==> src/rtl/frame_buffer_ctrl.sv <==
// Double-buffered 160x120 frame store sequencer.
// Streams pixels into the back bank and swaps banks at vblank once full.
module frame_buffer_ctrl #(
  parameter int X_ADDRW_SCALED  = 8,
  parameter int Y_ADDRW_SCALED  = 7,
  parameter int H_PIXELS_SCALED = 160,
  parameter int V_PIXELS_SCALED = 120
) (
  input  logic                      clk,
  input  logic                      reset,
  input  logic                      pix_valid,
  input  logic                      pix_sof,
  input  logic                      pix_data,
  output logic                      pix_ready,
  input  logic                      vga_frame_end,
  output logic                      write_enable,
  output logic [X_ADDRW_SCALED-1:0] mem_x_pos,
  output logic [Y_ADDRW_SCALED-1:0] mem_y_pos,
  output logic                      wr_data,
  output logic                      video_bank_sel,
  output logic                      sync_err,
  output logic [7:0]                repeat_count
);

  typedef enum logic [1:0] {
    IDLE,
    WRITE,
    FULL
  } state_t;

  localparam logic [X_ADDRW_SCALED-1:0] X_LAST =
    X_ADDRW_SCALED'(H_PIXELS_SCALED - 1);
  localparam logic [Y_ADDRW_SCALED-1:0] Y_LAST =
    Y_ADDRW_SCALED'(V_PIXELS_SCALED - 1);
  localparam logic [X_ADDRW_SCALED-1:0] X_ONE =
    X_ADDRW_SCALED'(1);

  state_t                    state;
  logic [X_ADDRW_SCALED-1:0] x_cnt;
  logic [Y_ADDRW_SCALED-1:0] y_cnt;
  logic                      accept;

  // Ready depends on state only, so the source never sees a loop
  assign pix_ready = (state != FULL);
  assign accept    = pix_valid && pix_ready;

  always_ff @(posedge clk) begin
    if (reset) begin
      state          <= IDLE;
      video_bank_sel <= 1'b0;
      write_enable   <= 1'b0;
      mem_x_pos      <= '0;
      mem_y_pos      <= '0;
      wr_data        <= 1'b0;
      sync_err       <= 1'b0;
      repeat_count   <= 8'd0;
      x_cnt          <= '0;
      y_cnt          <= '0;
    end else begin
      write_enable <= 1'b0;
      sync_err     <= 1'b0;
      if (vga_frame_end && state != FULL &&
          repeat_count != 8'hff)
        repeat_count <= repeat_count + 8'd1;
      unique case (state)
        IDLE: begin
          if (accept && pix_sof) begin
            write_enable <= 1'b1;
            wr_data      <= pix_data;
            mem_x_pos    <= '0;
            mem_y_pos    <= '0;
            x_cnt        <= X_ONE;
            y_cnt        <= '0;
            state        <= WRITE;
          end
        end
        WRITE: begin
          if (accept) begin
            write_enable <= 1'b1;
            wr_data      <= pix_data;
            if (pix_sof) begin
              // Early SOF restarts the frame from (0,0)
              mem_x_pos <= '0;
              mem_y_pos <= '0;
              x_cnt     <= X_ONE;
              y_cnt     <= '0;
              sync_err  <= 1'b1;
            end else begin
              mem_x_pos <= x_cnt;
              mem_y_pos <= y_cnt;
              if (x_cnt == X_LAST) begin
                x_cnt <= '0;
                if (y_cnt == Y_LAST) begin
                  y_cnt <= '0;
                  state <= FULL;
                end else begin
                  y_cnt <= y_cnt + 1'b1;
                end
              end else begin
                x_cnt <= x_cnt + 1'b1;
              end
            end
          end
        end
        FULL: begin
          if (vga_frame_end) begin
            video_bank_sel <= ~video_bank_sel;
            state          <= IDLE;
          end
        end
        default: state <= IDLE;
      endcase
    end
  end

endmodule

==> config.mk <==
export PLATFORM = asap7
export DESIGN_NAME = frame_buffer_ctrl
export DESIGN_NICKNAME = d
export VERILOG_FILES = /design/src/rtl/frame_buffer_ctrl.sv
export SDC_FILE = /design/constraint.sdc
export NUM_CORES = 1
export LEC_CHECK = 0
export BUFFER_PORTS_ARGS = -buffer_cell BUFx3_ASAP7_75t_R
export CORE_ASPECT_RATIO = 0.9
export CORE_MARGIN = 1.2
export CORE_UTILIZATION = 51
export CORNER = BC
export CTS_BUF_LIST = BUFx16f_ASAP7_75t_R
export DETAILED_ROUTE_END_ITERATION = 12
export PLACE_DENSITY = 0.77
export SLEW_MARGIN = 20
export SYNTH_ARGS = -nofsm -noshare
export SYNTH_HDL_FRONTEND = slang
export SYNTH_SLANG_ARGS = --single-unit
==> constraint.sdc <==
# times in ps, capacitances in fF
create_clock -name clk -period 200 [get_ports clk]
set_input_delay 0 -clock clk [delete_from_list [all_inputs] [get_ports clk]]
set_output_delay 0 -clock clk [all_outputs]
set_load 0.5 [all_outputs]
# Word-level counts from Yosys, hierarchy flattened

Index checks and enable logic that the tools add are counted.

Input bits: 6
Logic and storage cells: 72
Flip-flop bits (word level): 44

Reduce and logical (&&, ||, !) cells: 11
Bitwise operators: 3
Multiplexer cells: 32
$add $sub $neg: 3
Eq/ne operators: 13

Operators with widths:

| operator            | count |
|---|---|
| $mux 8              | 7 |
| $mux 7              | 7 |
| $pmux 8 s2          | 2 |
| $pmux 7 s2          | 2 |
| $add 8x1->8 const B | 2 |
| $ne 2x2->1 const B  | 7 |
| $mux 2              | 6 |
| $eq 8x8->1 const B  | 1 |
| $ne 8x8->1 const B  | 1 |
| $add 7x1->7 const B | 1 |
| $eq 7x7->1 const B  | 1 |
| $pmux 2 s3          | 1 |
| $reduce_and 6->1    | 1 |
| $mux 1              | 5 |
| $logic_and 1x1->1   | 4 |
| $pmux 1 s2          | 2 |
| $reduce_and 4->1    | 1 |
| $ne 3x3->1 const B  | 1 |
| $not 1->1           | 3 |
| $reduce_and 3->1    | 1 |
| $reduce_or 3->1     | 1 |
| $eq 2x1->1 const B  | 1 |
| $eq 2x2->1 const B  | 1 |
| $logic_not 2->1     | 1 |
| 2 further kinds     | 2 |

# Depth between registers and ports, before layout

Gate-level depths: netlist of the first run.

Word-level depth: 6
Gate-level depth with buffers: 8
Gate-level depth less buffers: 5

# Worst setup path before layout of the first run

OpenSTA, ideal clock, no wires.

Path type: register to register
Start: reg x_cnt[1]
End: reg y_cnt[6]
Path buffers: 1
Data arrival time: 192.5 ps
Cell stages (with the launch flop): 7
Library setup time: 13.3 ps
Slack: -5.8 ps
Path through: DFFHQNx1 OR5x1 OR3x2 AO21x1 BUFx6f OR4x1 AOI211x1

Cells in the longest elaborated chain, start to end: 3

Ends and longest elaborated chain:

| element                           | RTL line | text |
|---|---|---|
| start: declaration                | 39       | `logic [X_ADDRW_SCALED-1:0] x_cnt;` |
| start signal: assignment          | 100      | `x_cnt <= x_cnt + 1'b1;` |
| $eq 8x8->1                        | 91       | `if (x_cnt == X_LAST) begin` |
| $ne 3x3->1 (no source line)       | --       |  |
| $reduce_and 4->1 (no source line) | --       |  |
| end signal: assignment            | 97       | `y_cnt <= y_cnt + 1'b1;` |
| end: declaration                  | 40       | `logic [Y_ADDRW_SCALED-1:0] y_cnt;` |

No other way between the ends.
A chain may end at the register's enable or synchronous reset.

# Worst setup path in the final report of the first run

Start: reg state[1]
End: reg x_cnt[7]

Cells in the longest elaborated chain, start to end: 5
Elaborated cells between the ends (all ways): 10
Classes of those cells: eq/ne (4); mux (1); reduce/logical (5)

Ends and longest elaborated chain:

| element                           | RTL line | text |
|---|---|---|
| start: declaration                | 38       | `state_t state;` |
| start signal: assignment          | 49       | `state <= IDLE;` |
| start signal: assignment          | 74       | `state <= WRITE;` |
| start signal: assignment          | 95       | `state <= FULL;` |
| $ne 2x2->1                        | 44       | `assign pix_ready = (state != FULL);` |
| $logic_and 1x1->1                 | 45       | `assign accept = pix_valid && pix_ready;` |
| $logic_and 1x1->1                 | 67       | `if (accept && pix_sof) begin` |
| $ne 2x2->1 (no source line)       | --       |  |
| $reduce_and 3->1 (no source line) | --       |  |

Several ways; a longest one is shown, not always the timed one.

==> qor.csv, run 1 <==
metric,value,unit
fin_setup_tns,0,ps
wl_per_cell,1.55,um
ir_worst_vdd,6.36,mV
power_frac_clock,0.468,
dpl_cell_area,35.1,sq um
wl_m2,204,um
hold_class,in -> reg,
slew_violations,0,
layout_min_cycle_time,185,ps
yosys.area.top_type_share,0.441,
yosys-top-cells-area,"DFFHQNx1 44%, OAI22x1 6.0%, INVx1 5.4%",
power_density,20700,nW/um^2
grt_usage,0.0658,
relSlewSlack,0.802,
start_kind,flip-flop,
ant_nets,0,
drive_gt1_frac,0.404,
postRouteWirelength,514,um
path_clk_slew,9,ps
finalWorstSetupSlack,14.9,ps
dp.cells,319,
power_frac_comb,0.085,
crit_fanout,10,
finalNonFillerCells,332,
wl_m3,246,um
synth_area,29.1,sq um
fin_skew,2.53,ps
rsz0062_at_grt,no,
overflow,0,
post-synth-top-count-cell,DFFHQNx1,
tritoncts,done,
tightest_slew,63.5,ps
netlist_top_cells_count,"44 x DFFHQNx1, 36 x INVx1",
die-area,99.1,sq um
p_sw_frac,0.220,
switchingPower,169,uW
max_freq,5400,MHz
numPortBuffers,33,
ys.flop_type,DFFHQNx1,
syn_avg_cell_area,0.133,sq um
die_y,9.57,um
async_reset_ff_frac,0,
drt-initial-drc-count,45,
routed-via-count,2064,
ys_ff_latch,44,
nFillCells,290,
leakage,25.5,nW
hold_viol_final,0,
clkSinkCount,44,
utilization,0.701,
clk_latency,32,ps
finalCritPeriodShare,0.926,
fin_area,37.3,sq um
internal_power,601,uW
hpwl,382,um
via_per_inst,6.22,
die_w,10.4,um
seq_power_share,0.446,
cts_max_level,2,
pre_cts_slack,14.3,ps
start_util,0.547,
setup_viol,0,
cts_buffer_depth,2,
synth_nets,225,
clock_tree.root_cell,BUFx16f,
status,"finished, final reports clean",
antenna-diode-count,0,
num-nets-final,288,
drt-pass1-iter-count,2,
critPathKind,reg -> reg,
ys_warn_count,1,
seq_area_frac_synth,0.441,
wl_m4,41,um
cp.required,221,ps
routabilityCongestion,0.561,
rows,25,
cap_violations,0,
numCtsBuffers,5,
grt_pass1_vias,1933,
synthCells,219,
drc_errors,0,
grt_start_max_net_pins,13,
fp.coreArea,53.2,sq um
arrival,207,ps
grt_first_pass_wirelength,832,um
synth_largest_area_cell,DFFHQNx1,
synth.distinct_cells,29,
cp-end-kind,flip-flop,
io_pins,34,
area_growth,28.1,%
-- final timing paths --
path,startpoint,end,slack [ps],cells past startpoint
setup / recovery,state[1],x_cnt[7],15,6
hold / removal,pix_sof,sync_err,0.2,4
setup reg to reg,state[1],x_cnt[7],15,6
hold reg to reg,mem_x_pos[7],mem_x_pos[7],36,1
-- flip-flops by register name (all words and copies together), names as in the netlist --
name / flops
mem_x_pos: 8
repeat_count: 8
x_cnt: 8
mem_y_pos: 7
y_cnt: 7
state: 2
sync_err: 1
video_bank_sel: 1
wr_data: 1
write_enable: 1
-- layout make-up --
class                   instances  area [sq um]  area share
clock buffers                   5          1.60      0.0430
flip-flops and latches         44          12.8       0.344
repair buffers                 67          5.95       0.160
multi-input cells             128          13.7       0.369
well taps                      50          1.46      0.0391
clock inverters                 2         0.117     0.00313
inverters                      36          1.57      0.0422
-- stage by stage --
step	power (mW)	hold WS (ps)
detailed placement	0.416	20.2
floorplan	0.398	7.85
finish	0.771	0.210
CTS	0.773	1.15
global route	0.785	1.18
global placement	0.415	19.9
-- critical path: stages (launching register included) --
cell	delay [ps]
DFFHQNx1	40
NAND2x1	14
AO21x1	35
BUFx6f	24
OR4x2	33
NAND2x1	8
AND3x1	18
-- cells in the final DEF (no fill, tap or decap), types with 2 or more instances in the layout --
cell type,netlist,final
OAI21x1,7,7
BUFx6f,1,3
XNOR2x2,4,4
OR3x1,11,11
OR4x2,2,2
NAND2x1,10,10
OR2x2,5,5
AO21x1,4,4
BUFx16f,0,5
OR4x1,5,5
DFFHQNx1,44,44
NOR2x1,12,12
OA21x2,12,12
OA211x2,7,7
AOI21x1,7,7
INVx1,36,36
OR5x1,4,4
AOI211x1,2,2
OAI22x1,12,12
BUFx3,2,58
BUFx2,7,6
INVx2,0,2
AND2x2,6,6
AND3x1,12,12
-- power by group through the flow --
stage / Combinational, mW / Clock [mW] / Sequential (mW)
floorplan: 0.0455 / 0 / 0.352
global placement: 0.0632 / 0 / 0.352
detailed placement: 0.0634 / 0 / 0.352
CTS: 0.0659 / 0.362 / 0.345
global route: 0.0688 / 0.373 / 0.344
finish: 0.0656 / 0.361 / 0.344
-- routing by layer --
layer / share of wire / GRT usage
M7: 0 / 0
M2: 0.40 / 0.137
M3: 0.48 / 0.131
M6: 0 / 0
M4: 0.080 / 0.0217
M5: 0.043 / 0.0304
-- logic make-up (layout without fill, tap and decap cells) --
family / Yosys count / count (layout) / synth area share
xor+xnor: 4 / 4 / 0.0220
simple gates: 70 / 70 / 0.221
compound gates: 54 / 54 / 0.229
flops: 44 / 44 / 0.441
buf+inv: 47 / 110 / 0.0867
-- repair_timing --
action                    4_1_cts  5_1_grt
hold endpoints to repair       10        0
gates resized for setup         0        0
hold buffers                    6        0
setup buffers                   0        0
(Power assumes the default switching activity.)
==> run 2: changes to the inputs <==
- SETUP_SLACK_MARGIN: unset -> 20.0
==> qor.csv, run 2 (synthesis results as in run 1) <==
metric,value,unit
min_path_cells,4,
crit_chain,"OR5x1, OR3x2, AO21x1, BUFx3, OAI21x1, OA211x2",
cts_buffer_depth,2,
grt_usage,0.0647,
start_util,0.547,
io_pins,34,
leakage,25.1,nW
clk_latency,31,ps
final_cell_mix,"57 x BUFx3, 44 x DFFHQNx1, 37 x INVx1",
arrival,208,ps
r2r_slack,14,ps
ir_worst_vdd,7.24,mV
path_clk_slew,9,ps
die-area,99.1,sq um
cp-end-kind,flip-flop,
clkSinkCount,44,
die_w,10.4,um
reg_top3,"mem_x_pos x8, repeat_count x8, x_cnt x8",
rsz0062_at_grt,yes,
via_per_inst,6.34,
critPathKind,reg -> reg,
grt_start_max_net_pins,14,
area_growth,27.5,%
hold_viol_final,0,
antenna-diode-count,0,
ant_nets,0,
grt_first_pass_wirelength,827,um
cap_violations,0,
numPortBuffers,33,
drc_errors,0,
start_kind,flip-flop,
drt-initial-drc-count,35,
crit_fanout,7,
fin_skew,1.80,ps
die_y,9.57,um
utilization,0.697,
cp.required,221,ps
rows,25,
slowest_stage,DFFHQNx1,
critPathLaunch,x_cnt[3],
max_freq,5360,MHz
finalWorstSetupSlack,13.6,ps
overflow,0,
crit_path_end,y_cnt[3],
cts_max_level,2,
setup_viol,0,
rr_startpoint,x_cnt[3],
layout_min_cycle_time,186,ps
hold_class,in -> reg,
power_density,20900,nW/um^2
layout_commonest_cell,BUFx3,
relSlewSlack,0.849,
drive_gt1_frac,0.404,
clock_tree.root_cell,BUFx16f,
whs,2.72,ps
wl_per_cell,1.54,um
tritoncts,done,
hpwl,380,um
pre_cts_slack,11.9,ps
regToRegEndpoint,y_cnt[3],
num-nets-final,285,
finalCritPeriodShare,0.932,
numCtsBuffers,5,
fp.coreArea,53.2,sq um
slowest_delay,37,ps
r2r_cells,6,
grt_pass1_vias,1911,
slew_violations,0,
fin_setup_tns,0,ps
status,"finished, final reports clean",
routabilityCongestion,0.553,
p_total,776,uW
tightest_slew,48.2,ps
drt-pass1-iter-count,4,
routed-via-count,2092,
postRouteWirelength,507,um
run 2: cell count changes in the layout (fill, tap and decap cells not counted), sizes merged:
cell,delta
BUF,-3
INV,+1
run 2: where the power goes:
part / internal, mW / switching [mW] / total (mW)
Clock: 0.233 / 0.133 / 0.365
Sequential: 0.341 / 0.00329 / 0.344
Combinational: 0.0307 / 0.0362 / 0.0670
Total: 0.604 / 0.172 / 0.776
run 2: per-layer routing:
metal,wire length [um],global-route usage
M4,37,0.0233
M7,0,0
M6,0,0
M2,205,0.139
M3,244,0.127
M5,20,0.0248
run 2: metrics by stage:
| step | cell area, sq um | instances |
|---|---|---|
| 2_1_floorplan | 29.4 | 219 |
| 3_3_place_gp | 34.5 | 312 |
| 3_5_place_dp | 34.5 | 312 |
| 4_1_cts | 36.7 | 326 |
| 5_1_grt | 37.1 | 330 |
| 6_report | 37.1 | 330 |
run 2: repair_timing:
| item | CTS | global route |
|---|---|---|
| resized for setup | 2 | 3 |
| pin swaps | 0 | 4 |
| endpoints found under the setup margin | 17 | 23 |
| cloned | 0 | 0 |
| hold buffers | 6 | 0 |
| endpoints found under the hold margin | 10 | 0 |
| setup buffers | 0 | 4 |
run 2: how the worst min path moves through the flow:
stage,startpoint,to,slack (ps)
2_1_floorplan,vga_frame_end,state[1],8
3_3_place_gp,reset,state[1],19
3_5_place_dp,reset,state[1],20
4_1_cts,pix_sof,sync_err,2
5_1_grt,pix_sof,sync_err,2
6_report,pix_sof,sync_err,3
run 2: critical path: cells and delay by family, from the launching register on:
| family | cells | cell delay [ps] |
|---|---|---|
| buffers and inverters | 1 | 19 |
| AND/OR/NAND/NOR | 2 | 69 |
| AO/OA/AOI/OAI | 3 | 49 |
| flip-flops | 1 | 37 |
run 2: cell type report:
| class | instances | area [sq um] |
|---|---|---|
| inverters | 36 | 1.57 |
| flip-flops and latches | 44 | 12.8 |
| repair buffers | 64 | 5.64 |
| well taps | 50 | 1.46 |
| clock buffers | 5 | 1.60 |
| fillers | 261 | 16.1 |
| multi-input cells | 128 | 13.8 |
| clock inverters | 3 | 0.175 |
==> run 3: changes to the inputs <==
- MAX_ROUTING_LAYER: unset -> M5
- REMOVE_ABC_BUFFERS: unset -> 1
==> qor.csv, run 3 (synthesis results as in run 1) <==
metric,value,unit
status,"finished, final reports clean",
layout_commonest_cell,BUFx3,
start_util,0.547,
power_density,20500,nW/um^2
slew_violations,0,
hpwl,384,um
rsz0062_at_grt,yes,
antenna-diode-count,0,
max_freq,5370,MHz
reg_top3,"mem_x_pos x8, repeat_count x8, x_cnt x8",
postRouteWirelength,544,um
start_kind,flip-flop,
io_pins,34,
cap_violations,0,
cts_max_level,2,
grt_start_max_net_pins,14,
p_total,780,uW
die-area,99.1,sq um
num-nets-final,296,
crit_chain,"OR5x1, OR3x2, AO21x2, BUFx6f, OAI21x1, OA211x2",
cp_top_family,simple AND/OR/NAND/NOR gates,
routabilityCongestion,0.618,
arrival,208,ps
numCtsBuffers,5,
fin_setup_tns,0,ps
critPathKind,reg -> reg,
leakage,26.3,nW
cts_buffer_depth,2,
hold_viol_final,0,
setup_viol,0,
slowest_delay,38,ps
drc_errors,0,
overflow,0,
relSlewSlack,0.857,
cp.buffers_inverters,1,
whs,1.99,ps
wl_per_cell,1.60,um
rows,25,
grt_first_pass_wirelength,890,um
die_w,10.4,um
clock_tree.root_cell,BUFx16f,
ant_nets,0,
crit_fanout,6,
finalCritPeriodShare,0.930,
finalWorstSetupSlack,13.9,ps
layout_min_cycle_time,186,ps
slowest_stage,OR5x1,
area_growth,30.7,%
grt_pass1_vias,2039,
hold_class,in -> reg,
pre_cts_slack,10.4,ps
final_cell_mix,"61 x BUFx3, 44 x DFFHQNx1, 37 x INVx1",
tightest_slew,45.9,ps
drt-pass1-iter-count,3,
path_clk_slew,9,ps
grt_usage,0.0895,
drt-initial-drc-count,50,
via_per_inst,6.32,
die_y,9.57,um
drive_gt1_frac,0.426,
cp-end-kind,flip-flop,
clk_latency,32,ps
routed-via-count,2155,
fp.coreArea,53.2,sq um
numPortBuffers,33,
clkSinkCount,44,
fin_skew,2.47,ps
ir_worst_vdd,11.6,mV
cp.required,222,ps
tritoncts,done,
run 3: cell count changes in the layout (fill, tap and decap cells not counted), sizes merged:
cell	before	now
BUF	69	80
run 3: final timing paths:
path                       from      endpoint  slack (ps)  depth (start not counted)
setup / recovery       x_cnt[4]      y_cnt[3]          14                          6
hold / removal    vga_frame_end      state[1]           2                          4
setup reg to reg       x_cnt[4]      y_cnt[3]          14                          6
hold reg to reg    mem_x_pos[6]  mem_x_pos[6]          36                          1
run 3: repair_timing:
item | 4_1_cts | 5_1_grt
resized for setup | 1 | 4
pin swaps | 7 | 9
setup endpoints to repair | 6 | 22
hold buffers | 10 | 0
setup buffers | 3 | 2
endpoints found under the hold margin | 10 | 0
run 3: through the flow:
| step | instances | utilization | cell area (sq um) |
|---|---|---|---|
| global placement | 318 | 0.656 | 34.9 |
| floorplan | 208 | - | 28.2 |
| finish | 341 | 0.715 | 38.0 |
| global route | 341 | 0.715 | 38.0 |
| detailed placement | 318 | 0.656 | 34.9 |
| CTS | 339 | 0.710 | 37.8 |
run 3: final cells by class:
class	instances	area, sq um
Sequential cell	44	12.8
Timing Repair Buffer	75	6.62
Fill cell	268	15.2
Multi-Input combinational cell	128	13.8
Clock inverter	3	0.175
Clock buffer	5	1.60
Inverter	36	1.57
Tap cell	50	1.46
run 3: worst register-to-register path: cells and delay by family, from the launching register on:
kind,cells,stage delay [ps]
buffers and inverters,1,15
flip-flops,1,38
AO/OA/AOI/OAI,3,53
AND/OR/NAND/NOR,2,71
run 3: routing by layer:
metal	wire, um	share of wire	GRT usage
M2	213	0.39	0.145
M3	268	0.49	0.144
M4	38	0.070	0.0173
M5	23	0.042	0.0269
M6	0	0	-
M7	0	0	-
run 3: power breakdown:
group	internal, mW	switching [mW]
Sequential	0.340	0.00316
Combinational	0.0333	0.0370
Clock	0.233	0.133
